This run uses the ASAP7 PDK with modified .lib files. The gates' delay, capacitance and power values were changed, so the results differ from those of the original ASAP7. The other PDK files (.lef, .gds, wire RC) are unchanged.

## src/rtl/rsa_decrypt.sv

```systemverilog
// =============================================================================
// Module   : rsa_decrypt
// Purpose  : Computes m = c^d mod n by right-to-left binary exponentiation
//            with a W-cycle bit-serial modular multiplier.
// Revision : 1.0 - initial release
// =============================================================================
`default_nettype none

module rsa_decrypt #(
  parameter int W = 128
) (
  input  logic         clk,
  input  logic         reset,
  input  logic         in_valid,
  output logic         in_ready,
  input  logic [W-1:0] c,
  input  logic [W-1:0] d,
  input  logic [W-1:0] n,
  output logic         out_valid,
  input  logic         out_ready,
  output logic [W-1:0] m,
  output logic         err,
  output logic         busy
);

  localparam int              C_CW      = (W > 1) ? $clog2(W) : 1;
  localparam logic [C_CW-1:0] C_CNT_TOP = C_CW'(W - 1);

  typedef enum logic [2:0] {
    S_IDLE  = 3'd0,
    S_LOAD  = 3'd1,
    S_MUL_R = 3'd2,
    S_MUL_B = 3'd3,
    S_DONE  = 3'd4
  } state_t;

  state_t          r_state;
  state_t          w_state_nxt;
  logic [W-1:0]    r_b;
  logic [W-1:0]    r_r;
  logic [W-1:0]    r_e;
  logic [W-1:0]    r_n;
  logic [W+1:0]    r_acc;
  logic [C_CW-1:0] r_cnt;
  logic            r_err;
  logic [W-1:0]    r_m;
  logic            r_err_o;
  logic            r_out_valid;

  logic [W-1:0]    w_x;
  logic [W+1:0]    w_n2;
  logic [W+1:0]    w_sum;
  logic [W+1:0]    w_s1;
  logic [W+1:0]    w_s2;
  logic            w_last;
  logic            w_load_err;
  logic [W-1:0]    w_e_shift;

  // MUL_R computes r*b, MUL_B computes b*b; the multiplicand is always b.
  always_comb begin
    w_x        = (r_state == S_MUL_R) ? r_r : r_b;
    w_n2       = {2'b00, r_n};
    w_sum      = (r_acc << 1) + ({2'b00, r_b} & {(W+2){w_x[r_cnt]}});
    w_s1       = (w_sum >= w_n2) ? (w_sum - w_n2) : w_sum;
    w_s2       = (w_s1 >= w_n2) ? (w_s1 - w_n2) : w_s1;
    w_last     = (r_cnt == '0);
    w_load_err = (r_n == '0) || (r_b >= r_n);
    w_e_shift  = r_e >> 1;
  end

  always_ff @(posedge clk or posedge reset) begin
    if (reset) r_state <= S_IDLE;
    else       r_state <= w_state_nxt;
  end

  always_comb begin
    w_state_nxt = r_state;
    in_ready    = (r_state == S_IDLE);
    busy        = (r_state != S_IDLE);
    case (r_state)
      S_IDLE:  if (in_valid) w_state_nxt = S_LOAD;
      S_LOAD: begin
        if (w_load_err || (r_e == '0)) w_state_nxt = S_DONE;
        else if (r_e[0])               w_state_nxt = S_MUL_R;
        else                           w_state_nxt = S_MUL_B;
      end
      S_MUL_R: if (w_last) w_state_nxt = (w_e_shift == '0) ? S_DONE : S_MUL_B;
      // After the square the exponent shifts, so r_e[1] becomes the current bit.
      S_MUL_B: if (w_last) w_state_nxt = r_e[1] ? S_MUL_R : S_MUL_B;
      S_DONE:  if (r_out_valid && out_ready) w_state_nxt = S_IDLE;
      default: w_state_nxt = S_IDLE;
    endcase
  end

  always_ff @(posedge clk or posedge reset) begin
    if (reset) begin
      r_b         <= '0;
      r_r         <= '0;
      r_e         <= '0;
      r_n         <= '0;
      r_acc       <= '0;
      r_cnt       <= '0;
      r_err       <= 1'b0;
      r_m         <= '0;
      r_err_o     <= 1'b0;
      r_out_valid <= 1'b0;
    end else begin
      case (r_state)
        S_IDLE: begin
          if (in_valid) begin
            r_b <= c;
            r_e <= d;
            r_n <= n;
          end
        end
        S_LOAD: begin
          r_err <= w_load_err;
          r_r   <= {{(W-1){1'b0}}, (r_n != W'(1))};
          r_acc <= '0;
          r_cnt <= C_CNT_TOP;
        end
        S_MUL_R, S_MUL_B: begin
          if (w_last) begin
            r_acc <= '0;
            r_cnt <= C_CNT_TOP;
            if (r_state == S_MUL_R) begin
              r_r <= w_s2[W-1:0];
            end else begin
              r_b <= w_s2[W-1:0];
              r_e <= w_e_shift;
            end
          end else begin
            r_acc <= w_s2;
            r_cnt <= r_cnt - 1'b1;
          end
        end
        S_DONE: begin
          // First DONE cycle registers the result; out_valid follows one edge later.
          if (!r_out_valid) begin
            r_out_valid <= 1'b1;
            r_m         <= r_err ? '0 : r_r;
            r_err_o     <= r_err;
          end else if (out_ready) begin
            r_out_valid <= 1'b0;
          end
        end
        default: ;
      endcase
    end
  end

  assign out_valid = r_out_valid;
  assign m         = r_m;
  assign err       = r_err_o;

endmodule

`default_nettype wire

```

## config.mk

```make
export PLATFORM = asap7
export DESIGN_NAME = rsa_decrypt
export DESIGN_NICKNAME = d
export VERILOG_FILES = /design/src/rtl/rsa_decrypt.sv
export SDC_FILE = /design/constraint.sdc
export NUM_CORES = 2
export LEC_CHECK = 0
export BC_NLDM_LIB_FILES = /design/modified/asap7sc7p5t_AO_RVT_FF_nldm_211120.lib /design/modified/asap7sc7p5t_INVBUF_RVT_FF_nldm_220122.lib /design/modified/asap7sc7p5t_OA_RVT_FF_nldm_211120.lib /design/modified/asap7sc7p5t_SIMPLE_RVT_FF_nldm_211120.lib /design/modified/asap7sc7p5t_SEQ_RVT_FF_nldm_220123.lib
export BUFFER_PORTS_ARGS = -buffer_cell BUFx2_ASAP7_75t_R
export CORE_MARGIN = 1
export CORE_UTILIZATION = 55
export CORNER = BC
export CTS_BUF_LIST = BUFx16f_ASAP7_75t_R
export DETAILED_ROUTE_END_ITERATION = 16
export GPL_ROUTABILITY_DRIVEN = 1
export HOLD_SLACK_MARGIN = 12.0
export PLACE_DENSITY = 0.75
export SYNTH_ARGS = -nofsm -noshare
export SYNTH_HDL_FRONTEND = slang
export SYNTH_SLANG_ARGS = --single-unit
export TNS_END_PERCENT = 30
```

## constraint.sdc

```tcl
# times in ps, capacitances in fF
create_clock -name clk -period 2140 [get_ports clk]
set_clock_uncertainty 15 [all_clocks]
set_input_delay 321 -clock clk [delete_from_list [all_inputs] [get_ports clk]]
set_output_delay 321 -clock clk [all_outputs]
set_load 1 [all_outputs]
```

## asap7_excerpts/config.mk

```make
# Excerpt of asap7/config.mk
# The design's config.mk overrides what is set with ?=.
export DONT_USE_CELLS          = *x1p*_ASAP7* *xp*_ASAP7*
export DONT_USE_CELLS          += SDF* ICG*
export PLACE_DENSITY ?= 0.60
export MIN_ROUTING_LAYER       ?= M2
export MIN_CLK_ROUTING_LAYER   ?= M4
export MAX_ROUTING_LAYER       ?= M7
```

## asap7_excerpts/tech.lef

```lef
# Excerpt of asap7/lef/asap7_tech_1x_201209.lef
LAYER M1
  TYPE ROUTING ;
  DIRECTION VERTICAL ;
  PITCH 0.036 ;
  WIDTH 0.018 ;
END M1
LAYER M2
  TYPE ROUTING ;
  DIRECTION HORIZONTAL ;
  WIDTH 0.018 ;
  PITCH 0.045 0.036 ;
END M2
LAYER M3
  TYPE ROUTING ;
  DIRECTION VERTICAL ;
  PITCH 0.036 ;
  WIDTH 0.018 ;
END M3
LAYER M4
  TYPE ROUTING ;
  DIRECTION HORIZONTAL ;
  PITCH 0.048 ;
  WIDTH 0.024 ;
END M4
LAYER M5
  TYPE ROUTING ;
  DIRECTION VERTICAL ;
  PITCH 0.048 ;
  WIDTH 0.024 ;
END M5
LAYER M6
  TYPE ROUTING ;
  DIRECTION HORIZONTAL ;
  PITCH 0.064 ;
  WIDTH 0.032 ;
END M6
LAYER M7
  TYPE ROUTING ;
  DIRECTION VERTICAL ;
  PITCH 0.064 ;
  WIDTH 0.032 ;
  TYPE ROUTING ;
  DIRECTION VERTICAL ;
END M7
# Excerpt of asap7/lef/asap7sc7p5t_28_R_1x_220121a.lef
SITE asap7sc7p5t
  CLASS CORE ;
  SIZE 0.054 BY 0.270 ;
END asap7sc7p5t
```

## asap7_excerpts/setRC.tcl

```tcl
# Excerpt of asap7/setRC.tcl
# Resistance in kohm and capacitance in fF, per um of wire. Final timing uses extracted values instead.
set_layer_rc -layer M2 -resistance 4.62311E-02 -capacitance 1.84542E-01
set_layer_rc -layer M3 -resistance 3.63251E-02 -capacitance 1.53955E-01
set_layer_rc -layer M4 -resistance 2.03083E-02 -capacitance 1.89434E-01
set_layer_rc -layer M5 -resistance 1.93005E-02 -capacitance 1.71593E-01
set_layer_rc -layer M6 -resistance 1.18619E-02 -capacitance 1.76146E-01
set_layer_rc -layer M7 -resistance 1.25311E-02 -capacitance 1.47030E-01
set_wire_rc -signal -resistance 3.23151E-02 -capacitance 1.73323E-01
set_wire_rc -clock -resistance 5.13971E-02 -capacitance 1.44549E-01
```

## asap7_excerpts/modified/cells.lib

```liberty
/* modified .lib: these are not the original PDK's values */
/* Excerpt of the modified library that the flow read. It holds, for a selection of cell families,
   the type with the most total area after synthesis. It also covers part of the worst setup path
   after synthesis. Delay tables are given for some arcs of that path, cut to the rows and columns
   near its slews and loads. Where several tables fit an arc's edges, the slowest sets its delay;
   tables that set no delay on this path are left out. The other tables are samples, cut to their
   first index points. Units and nominal conditions, the same in each file, are given once. Other
   cells, attributes and tables are omitted. */
/* /design/modified/asap7sc7p5t_AO_RVT_FF_nldm_211120.lib (modified) */
library (asap7sc7p5t_AO_RVT_FF_nldm_211120) {
  delay_model : table_lookup;
  capacitive_load_unit (1,ff);
  leakage_power_unit : "1pW";
  time_unit : "1ps";
  voltage_unit : "1V";
  nom_voltage : 0.77;
  lu_table_template (delay_template_7x7_x1) {
    variable_1 : input_net_transition;
    variable_2 : total_output_net_capacitance;
  }
  power_lut_template (power_template_7x7_x1) {
    variable_1 : input_transition_time;
    variable_2 : total_output_net_capacitance;
  }
  cell (AO21x1_ASAP7_75t_R) {
    area : 0.08748;
    leakage_power () {
      value : 95.9577;
    }
    pin (Y) {
      direction : output;
      function : "(A1 * A2) + (B)";
      timing () {
        related_pin : "A1";
        timing_sense : positive_unate;
        timing_type : combinational;
        cell_fall (delay_template_7x7_x1) {
          index_1 ("5, 10, 20");
          index_2 ("1.44, 2.88, 5.76");
          values ( \
            "10.0291, 12.3367, 16.5602", \
            "10.9387, 13.2493, 17.4759", \
            "12.7042, 15.0191, 19.249" \
          );
        }
      }
      internal_power () {
        related_pin : "B";
        when : "(!A1 * !A2)";
        rise_power (power_template_7x7_x1) {
          index_1 ("5, 10, 20");
          index_2 ("0.72, 1.44");
          values ( \
            "0.0959135, 0.100426", \
            "0.0913081, 0.0950211", \
            "0.0886116, 0.0919773" \
          );
        }
      }
    }
    pin (A1) {
      direction : input;
      capacitance : 0.675809;
    }
    pin (A2) {
      direction : input;
      capacitance : 0.691249;
    }
    pin (B) {
      direction : input;
      capacitance : 0.691565;
    }
  }
}
/* /design/modified/asap7sc7p5t_INVBUF_RVT_FF_nldm_220122.lib (modified) */
library (asap7sc7p5t_INVBUF_RVT_FF_nldm_211120) {
  lu_table_template (delay_template_7x7_x1) {
    variable_1 : input_net_transition;
    variable_2 : total_output_net_capacitance;
  }
  cell (BUFx2_ASAP7_75t_R) {
    area : 0.0729;
    leakage_power () {
      value : 103.505;
    }
    pin (Y) {
      direction : output;
      function : "A";
    }
    pin (A) {
      direction : input;
      capacitance : 0.617435;
    }
  }
  cell (BUFx6f_ASAP7_75t_R) {
    area : 0.1458;
    pin (Y) {
      direction : output;
      function : "A";
      timing () {
        related_pin : "A";
        timing_sense : positive_unate;
        timing_type : combinational;
        cell_fall (delay_template_7x7_x1) {
          index_1 ("20, 40, 80");
          index_2 ("2.88, 5.76, 11.52");
          values ( \
            "11.5084, 12.6593, 14.5565", \
            "14.5983, 15.813, 17.7982", \
            "18.9324, 20.2533, 22.3883" \
          );
        }
      }
    }
    pin (A) {
      direction : input;
      capacitance : 1.42648;
    }
  }
  cell (INVx1_ASAP7_75t_R) {
    area : 0.04374;
    leakage_power () {
      value : 40.4441;
    }
    pin (Y) {
      direction : output;
      function : "!A";
      timing () {
        related_pin : "A";
        timing_sense : negative_unate;
        timing_type : combinational;
        cell_rise (delay_template_7x7_x1) {
          index_1 ("5, 10");
          index_2 ("0.72, 1.44, 2.88");
          values ( \
            "5.40546, 7.46082, 11.4855", \
            "6.94372, 9.21103, 13.2176" \
          );
        }
      }
    }
    pin (A) {
      direction : input;
      capacitance : 0.635856;
    }
  }
}
/* /design/modified/asap7sc7p5t_OA_RVT_FF_nldm_211120.lib (modified) */
library (asap7sc7p5t_OA_RVT_FF_nldm_211120) {
  lu_table_template (delay_template_7x7_x1) {
    variable_1 : input_net_transition;
    variable_2 : total_output_net_capacitance;
  }
  cell (OA211x2_ASAP7_75t_R) {
    area : 0.11664;
    pin (Y) {
      direction : output;
      function : "(A1 * B * C) + (A2 * B * C)";
      timing () {
        related_pin : "C";
        timing_sense : positive_unate;
        timing_type : combinational;
        when : "(A1 * A2 * B)";
        cell_fall (delay_template_7x7_x1) {
          index_1 ("5, 10, 20");
          index_2 ("1.44, 2.88");
          values ( \
            "25.2436, 27.9447", \
            "26.6637, 29.3771", \
            "29.7147, 32.4327" \
          );
        }
      }
    }
    pin (A1) {
      direction : input;
      capacitance : 0.476226;
    }
    pin (A2) {
      direction : input;
      capacitance : 0.501969;
    }
    pin (B) {
      direction : input;
      capacitance : 0.384575;
    }
    pin (C) {
      direction : input;
      capacitance : 0.39359;
    }
  }
  cell (OA21x2_ASAP7_75t_R) {
    area : 0.10206;
    leakage_power () {
      value : 164.566;
    }
    pin (Y) {
      direction : output;
      function : "(A1 * B) + (A2 * B)";
    }
    pin (A1) {
      direction : input;
      capacitance : 0.544154;
    }
    pin (A2) {
      direction : input;
      capacitance : 0.570671;
    }
    pin (B) {
      direction : input;
      capacitance : 0.559962;
    }
  }
}
/* /design/modified/asap7sc7p5t_SIMPLE_RVT_FF_nldm_211120.lib (modified) */
library (asap7sc7p5t_SIMPLE_RVT_FF_nldm_250407) {
  lu_table_template (delay_template_7x7) {
    variable_1 : input_net_transition;
    variable_2 : total_output_net_capacitance;
  }
  power_lut_template (power_template_7x7) {
    variable_1 : input_transition_time;
    variable_2 : total_output_net_capacitance;
  }
  cell (AND2x2_ASAP7_75t_R) {
    area : 0.08748;
    cell_leakage_power : 100.528;
    leakage_power () {
      value : 100.528;
    }
    pin (Y) {
      direction : output;
      function : "(A * B)";
    }
    pin (A) {
      direction : input;
      capacitance : 0.531595;
    }
    pin (B) {
      direction : input;
      capacitance : 0.54239;
    }
  }
  cell (AND2x4_ASAP7_75t_R) {
    area : 0.1458;
    pin (Y) {
      direction : output;
      function : "(A * B)";
      timing () {
        related_pin : "B";
        timing_sense : positive_unate;
        timing_type : combinational;
        cell_fall (delay_template_7x7) {
          index_1 ("5, 10");
          index_2 ("2.88, 5.76, 11.52, 23.04");
          values ( \
            "8.44811, 9.84728, 12.24, 16.627", \
            "9.48723, 10.8841, 13.2807, 17.6753" \
          );
        }
      }
    }
    pin (A) {
      direction : input;
      capacitance : 1.06059;
    }
    pin (B) {
      direction : input;
      capacitance : 1.02206;
    }
  }
  cell (MAJx2_ASAP7_75t_R) {
    area : 0.13122;
    cell_leakage_power : 141.65;
    leakage_power () {
      value : 141.65;
    }
    pin (Y) {
      direction : output;
      function : "(A * B) + (A * C) + (B * C)";
      timing () {
        related_pin : "A";
        timing_sense : positive_unate;
        timing_type : combinational;
        cell_rise (delay_template_7x7) {
          index_1 ("5, 10");
          index_2 ("1.44, 2.88, 5.76");
          values ( \
            "18.2529, 21.0769, 25.9079", \
            "19.8393, 22.6589, 27.4781" \
          );
        }
      }
    }
    pin (A) {
      direction : input;
      capacitance : 0.831712;
    }
    pin (B) {
      direction : input;
      capacitance : 1.57588;
    }
    pin (C) {
      direction : input;
      capacitance : 1.3571;
    }
  }
  cell (NAND2x1_ASAP7_75t_R) {
    area : 0.08748;
    cell_leakage_power : 101.502;
    leakage_power () {
      value : 101.502;
    }
    pin (Y) {
      direction : output;
      function : "(!A) + (!B)";
      timing () {
        related_pin : "A";
        timing_sense : negative_unate;
        timing_type : combinational;
        cell_rise (delay_template_7x7) {
          index_1 ("5, 10");
          index_2 ("0.72, 1.44");
          values ( \
            "6.1264, 7.70819", \
            "7.42124, 9.01248" \
          );
        }
      }
    }
    pin (A) {
      direction : input;
      capacitance : 1.21925;
    }
    pin (B) {
      direction : input;
      capacitance : 1.22102;
    }
  }
  cell (NOR2x1_ASAP7_75t_R) {
    area : 0.08748;
    cell_leakage_power : 79.8188;
    leakage_power () {
      value : 79.8188;
    }
    pin (Y) {
      direction : output;
      function : "(!A * !B)";
      timing () {
        related_pin : "B";
        timing_sense : negative_unate;
        timing_type : combinational;
        cell_rise (delay_template_7x7) {
          index_1 ("10, 20");
          index_2 ("0.72, 1.44, 2.88");
          values ( \
            "5.58657, 7.16688, 10.0667", \
            "6.93025, 9.0459, 12.44" \
          );
        }
      }
    }
    pin (A) {
      direction : input;
      capacitance : 1.44896;
    }
    pin (B) {
      direction : input;
      capacitance : 1.46857;
    }
  }
  cell (OR2x2_ASAP7_75t_R) {
    area : 0.08748;
    cell_leakage_power : 144.179;
    leakage_power () {
      value : 144.179;
    }
    pin (Y) {
      direction : output;
      function : "(A) + (B)";
    }
    pin (A) {
      direction : input;
      capacitance : 0.516707;
    }
    pin (B) {
      direction : input;
      capacitance : 0.514838;
    }
  }
  cell (OR4x1_ASAP7_75t_R) {
    area : 0.10206;
    pin (Y) {
      direction : output;
      function : "(A) + (B) + (C) + (D)";
      timing () {
        related_pin : "D";
        timing_sense : positive_unate;
        timing_type : combinational;
        cell_fall (delay_template_7x7) {
          index_1 ("5, 10, 20");
          index_2 ("1.44, 2.88, 5.76");
          values ( \
            "18.9979, 22.1516, 27.4604", \
            "19.5292, 22.6795, 27.9878", \
            "20.5436, 23.6938, 28.9925" \
          );
        }
      }
    }
    pin (A) {
      direction : input;
      capacitance : 0.591237;
    }
    pin (B) {
      direction : input;
      capacitance : 0.552281;
    }
    pin (C) {
      direction : input;
      capacitance : 0.551101;
    }
    pin (D) {
      direction : input;
      capacitance : 0.567399;
    }
  }
  cell (TIEHIx1_ASAP7_75t_R) {
    area : 0.04374;
    cell_leakage_power : 0.951331;
    leakage_power () {
      value : 0.951331;
    }
    pin (H) {
      direction : output;
      function : "1";
    }
  }
  cell (XNOR2x2_ASAP7_75t_R) {
    area : 0.16038;
    cell_leakage_power : 294.837;
    leakage_power () {
      value : 294.837;
    }
    pin (Y) {
      direction : output;
      function : "(A * B) + (!A * !B)";
      internal_power () {
        related_pin : "B";
        rise_power (power_template_7x7) {
          index_1 ("5, 10");
          index_2 ("1.44, 2.88");
          values ( \
            "1.07626, 1.09324", \
            "1.06598, 1.08195" \
          );
        }
      }
    }
    pin (A) {
      direction : input;
      capacitance : 1.158;
    }
    pin (B) {
      direction : input;
      capacitance : 1.08534;
    }
  }
  cell (XOR2x2_ASAP7_75t_R) {
    area : 0.16038;
    pin (Y) {
      direction : output;
      function : "(A * !B) + (!A * B)";
      timing () {
        related_pin : "B";
        timing_sense : positive_unate;
        timing_type : combinational;
        when : "!A";
        cell_fall (delay_template_7x7) {
          index_1 ("5, 10");
          index_2 ("1.44, 2.88");
          values ( \
            "16.8916, 19.2109", \
            "17.9674, 20.2855" \
          );
        }
      }
    }
    pin (A) {
      direction : input;
      capacitance : 1.06553;
    }
    pin (B) {
      direction : input;
      capacitance : 1.15746;
    }
  }
}
/* /design/modified/asap7sc7p5t_SEQ_RVT_FF_nldm_220123.lib (modified) */
library (asap7sc7p5t_SEQ_RVT_FF_nldm_220123) {
  lu_table_template (delay_template_7x7) {
    variable_1 : input_net_transition;
    variable_2 : total_output_net_capacitance;
  }
  power_lut_template (passive_power_template_7x1) {
    variable_1 : input_transition_time;
  }
  cell (DFFASRHQNx1_ASAP7_75t_R) {
    area : 0.37908;
    leakage_power () {
      value : 207.831;
    }
    pin (QN) {
      direction : output;
      function : "IQN";
      timing () {
        related_pin : "CLK";
        timing_sense : non_unate;
        timing_type : rising_edge;
        cell_fall (delay_template_7x7) {
          index_1 ("5, 10, 20");
          index_2 ("2.88, 5.76, 11.52");
          values ( \
            "40.6782, 49.0592, 62.5754", \
            "42.0162, 50.3947, 63.9103", \
            "44.4562, 52.8351, 66.3484" \
          );
        }
      }
    }
    pin (CLK) {
      direction : input;
      capacitance : 0.477994;
      internal_power () {
        when : "(!D * !RESETN * !SETN * !QN)";
        rise_power (passive_power_template_7x1) {
          index_1 ("5, 10");
          values ( \
            "0.270945, 0.267025" \
          );
        }
      }
    }
    pin (D) {
      direction : input;
      capacitance : 0.592258;
    }
    pin (RESETN) {
      direction : input;
      capacitance : 0.762764;
    }
    pin (SETN) {
      direction : input;
      capacitance : 1.10624;
    }
    ff (IQN,IQNN) {
      clear : "!SETN";
      clocked_on : "CLK";
      next_state : "!D";
      preset : "!RESETN";
    }
  }
}
```

# results with the modified .lib
### The excerpt's cells in the synthesized netlist

Cells by type:

| cell type | count | total area (µm²) |
|---|---|---|
| DFFASRHQNx1 | 782 | 296.441 |
| XNOR2x2 | 820 | 131.512 |
| AO21x1 | 1060 | 92.729 |
| OA21x2 | 885 | 90.323 |
| AND2x2 | 801 | 70.071 |
| NAND2x1 | 717 | 62.723 |
| BUFx2 | 714 | 52.051 |
| OA211x2 | 438 | 51.088 |
| MAJx2 | 344 | 45.140 |
| OR2x2 | 495 | 43.303 |
| XOR2x2 | 211 | 33.840 |
| INVx1 | 682 | 29.831 |
| NOR2x1 | 281 | 24.582 |
| OR4x1 | 216 | 22.045 |
| AND2x4 | 2 | 0.292 |
| BUFx6f | 2 | 0.292 |
| TIEHIx1 | 1 | 0.044 |
| other types (37) | 2750 | 341.872 |
| total | 11201 | 1388.176 |

### Slew, load and delay along the worst setup path after synthesis

No wires, ideal clock.

| launch | value |
|---|---|
| kind | flip-flop to flip-flop |
| launch clock arrival | 0.0 ps |

Arc by arc:

| cell type | timing arc | edge in and out | input transition (ps) | fanout | load (fF) | cell delay (ps) |
|---|---|---|---|---|---|---|
| DFFASRHQNx1 | CLK->QN | rise->fall | 0.0 | 2 | 3.93 | 42.4 |
| BUFx6f | A->Y | fall->fall | 27.7 | 10 | 8.70 | 14.9 |
| AND2x4 | B->Y | fall->fall | 8.0 | 10 | 8.51 | 11.6 |
| AND2x4 | B->Y | fall->fall | 8.8 | 7 | 3.92 | 9.7 |
| OA211x2 | C->Y | fall->fall | 5.4 | 1 | 0.57 | 23.7 |
| OA21x2 | A2->Y | fall->fall | 8.4 | 2 | 0.96 | 15.8 |
| OA211x2 | C->Y | fall->fall | 6.5 | 1 | 0.57 | 24.0 |
| OR4x1 | D->Y | fall->fall | 8.4 | 2 | 1.69 | 19.9 |
| AO221x1 | B1->Y | fall->fall | 10.0 | 2 | 1.28 | 13.5 |
| AO21x1 | A1->Y | fall->fall | 7.1 | 7 | 4.01 | 14.4 |
| BUFx2 | A->Y | fall->fall | 13.9 | 10 | 6.12 | 15.9 |
| BUFx2 | A->Y | fall->fall | 12.7 | 10 | 7.17 | 16.5 |
| [... 35 more ...] | - | - | - | - | - | - |
| OA21x2 | A2->Y | fall->fall | 10.8 | 3 | 2.03 | 18.2 |
| OA211x2 | A2->Y | fall->fall | 8.9 | 5 | 3.34 | 24.9 |
| OA21x2 | A2->Y | fall->fall | 14.9 | 2 | 1.97 | 19.2 |
| OA211x2 | A2->Y | fall->fall | 8.8 | 3 | 2.03 | 22.7 |
| OA211x2 | A2->Y | fall->fall | 11.9 | 2 | 1.02 | 21.7 |
| OA211x2 | A2->Y | fall->fall | 9.5 | 2 | 1.08 | 21.1 |
| OA21x2 | A2->Y | fall->fall | 9.6 | 2 | 2.38 | 18.4 |
| OA21x2 | A2->Y | fall->fall | 9.7 | 1 | 0.55 | 15.5 |
| OR3x1 | B->Y | fall->fall | 5.5 | 1 | 1.15 | 14.0 |
| XOR2x2 | B->Y | fall->fall | 7.2 | 2 | 2.55 | 19.2 |
| NOR2x1 | B->Y | fall->rise | 10.2 | 2 | 1.07 | 6.4 |
| OA22x2 | B1->Y | rise->rise | 9.4 | 1 | 0.59 | 15.1 |

| end of the path | value |
|---|---|
| arrival | 1085.9 ps |
| required time | 2112.3 ps |
| path slack | 1026.4 ps |

# results with the modified .lib
==> impl_metrics.ini <==
[outcome]
status = finished, violations left
violations = max-slew violations

[global_routing]
grt_pass1_vias = 103913
grt_max_degree = 142
grt_pass1_wl_um = 68500
grtUsageTotal = 0.209
grt-ovfl-total = 0

[timing]
timing.final.crit_share = 0.823
max_freq_mhz = 568
finalSetupTns_ps = 0
rsz0062_at_grt = false
hold_slack_ps = 17.4
hold_violations = 0
finalSetupViolations = 0
relSlewSlack = -0.0928
fin_crit_ps = 1762
slew_viol_final = 106
worstMarginPinSlew_ps = 350
worst_slack_ps = 378

[power]
leakage_nw = 1440
power_density_mw_per_mm2 = 542
total_power_mw = 0.785
peakVddDrop_mv = 1.04

[layout]
area_delta_synth_final_pct = 4.30
final_cells = 12441
most-common-layout-cells = AO21x1 (1058), OA21x2 (885), XNOR2x2 (820)
layout_commonest_cell = AO21x1
final_area_mm2 = 0.00145
nNetsFinal = 12247
final_core_util = 0.578
diodes = 0
drive_gt1_frac = 0.423

[yosys]
synth-xor-area-share = 0.120
synthSimpleGateAreaFrac = 0.245
synth_compound_gate_area_share = 0.327
synth.avg_cell_area_um2 = 0.124
seq_area_frac_synth = 0.214
synth_area_mm2 = 0.00139
ys_seq_elements = 782
synth_comb_area_leader = compound AO/OA/AOI/OAI gates
yosys.area_share.adder = 0.0333
yosysUniqueCellTypes = 54
yosysWarnings = 1
syn_inst = 11201

[clocking]
clockRootBuffer = BUFx16f
cts_tree = built
insertion_delay_ps = 60
cts.clk_slew.worst_paths_ps = 12
cts-hold-fix-buffers = 0
htreeDepth = 2
cts-resized-gates = 0
cts_max_path_buffers = 3
cts_setup_buffers = 0
cts_buffers = 43
cts_sinks = 782

[placed_design]
numPortBuffers = 519
dp_cells = 12363
place_congestion = 0.765
place_area_mm2 = 0.00143
hpwl_um = 41100
dp_slack_ps = 657

[floorplanning]
io_pins = 520
initial_utilization = 0.554
core_area_mm2 = 0.00251
die_height_um = 52.2
core.rowCount = 185
die_area_mm2 = 0.00273
die_w_um = 52.2

[setup_path]
cp.required_ps = 2167
worst-r2r-cell-count = 46
crit_path_start_kind = flop
max_stage_delay_ps = 55
cp.arrival_ps = 1789
critPathBufInv = 8
crit_family = compound AO/OA/AOI/OAI gates
crit_type = flop to flop
cpMaxStageDelayCell = OA211x2
worstPathMaxFanout = 106
worst-path-stages = 46
endpoint_kind = flop

[routing]
drt_first_pass_iters = 6
routed_wl_um = 50200
antenna_left = 0
num_vias = 121583
remaining_drc_errors = 0
vias_per_cell = 9.77
wire_per_inst_um = 4.04
drt_iter0_drc = 3643

[hold_path]
min_path_cells = 1
hold_path.class = flop to flop

[flow_run]
maxCapViolations = 0
[power breakdown]
part           leakage, nW  switching (mW)  internal (mW)
logic                 1320          0.0326         0.0144
registers             92.2               0          0.281
clock network         21.6           0.226          0.229
[cell families (layout without fill, tap and decap cells)]
| group | count (synthesis) | in the layout |
|---|---|---|
| AO/OA/AOI/OAI | 3885 | 3885 |
| adder cells (fa/ha/maj) | 349 | 349 |
| flip-flops | 782 | 782 |
| buffers and inverters | 1437 | 1339 |
| AND/OR/NAND/NOR | 3706 | 3706 |
| XOR/XNOR | 1041 | 1041 |
| other | 1 | 782 |
[routing by layer]
metal  global-route usage  wire [um]
M7                0.00812        238
M6                0.00375        185
M5                  0.127       5010
M4                 0.0679       7350
M3                  0.440      24700
M2                  0.384      12700
[cell type report]
| cell class | instances | area, um2 |
|---|---|---|
| repair buffers | 579 | 44.9 |
| clock buffers | 47 | 15.1 |
| flip-flops and latches | 782 | 296 |
| multi-input cells | 8981 | 1010 |
| inverters | 685 | 30.1 |
| tie cells | 782 | 34.2 |
| fillers | 13490 | 1060 |
| clock inverters | 28 | 4.53 |
| well taps | 557 | 16.2 |
[final timing paths]
kind	start	end	slack [ps]
worst max-delay path	r_state[1]	r_b[0]	378
worst min-delay path	m[124]	m[124]	17
worst max register to register	r_state[1]	r_b[0]	378
worst min register to register	m[124]	m[124]	17
max in group asynchronous	reset	r_n[41]	1616
min in group asynchronous	reset	r_r[102]	281
[synthesized netlist by cell type (all sizes together)]
| cell | n | area share |
|---|---|---|
| NOR2 | 281 | 0.018 |
| AND3 | 422 | 0.027 |
| AO22 | 90 | 0.0085 |
| AND2 | 803 | 0.051 |
| TIEHI | 1 | 0.000032 |
| OA31 | 85 | 0.013 |
| AOI211 | 55 | 0.0069 |
| OR5 | 42 | 0.0035 |
| BUF | 752 | 0.040 |
| MAJ | 344 | 0.033 |
| INV | 685 | 0.022 |
| OA33 | 24 | 0.0025 |
| FA | 5 | 0.00074 |
| OA222 | 48 | 0.0060 |
| NOR3 | 31 | 0.0036 |
| AOI221 | 33 | 0.0049 |
| XOR2 | 212 | 0.025 |
| OAI21 | 281 | 0.024 |
| AND5 | 69 | 0.0059 |
| DFFASRHQN | 782 | 0.21 |
| AO211 | 52 | 0.0087 |
| OA22 | 80 | 0.0084 |
| OA221 | 16 | 0.0027 |
| AOI21 | 351 | 0.029 |
| AOI22 | 35 | 0.0037 |
| OR3 | 381 | 0.024 |
| NAND3 | 45 | 0.0052 |
| OA211 | 438 | 0.037 |
| OA21 | 885 | 0.065 |
| AO33 | 4 | 0.00042 |
| NAND2 | 719 | 0.045 |
| AO221 | 158 | 0.017 |
| AO31 | 44 | 0.0074 |
| OAI22 | 108 | 0.011 |
| AO21 | 1060 | 0.067 |
| OR4 | 216 | 0.016 |
| AND4 | 202 | 0.015 |
| AO32 | 36 | 0.0030 |
| OR2 | 495 | 0.031 |
| AO222 | 2 | 0.00025 |
| XNOR2 | 829 | 0.096 |
[state kept, by name (all words and copies together), names as in the netlist]
register / cells
r_state: 3
r_e: 128
r_n: 128
r_b: 128
r_r: 128
r_cnt: 7
err: 1
r_acc: 129
out_valid: 1
r_err: 1
m: 128
(Power assumes the default switching activity.)
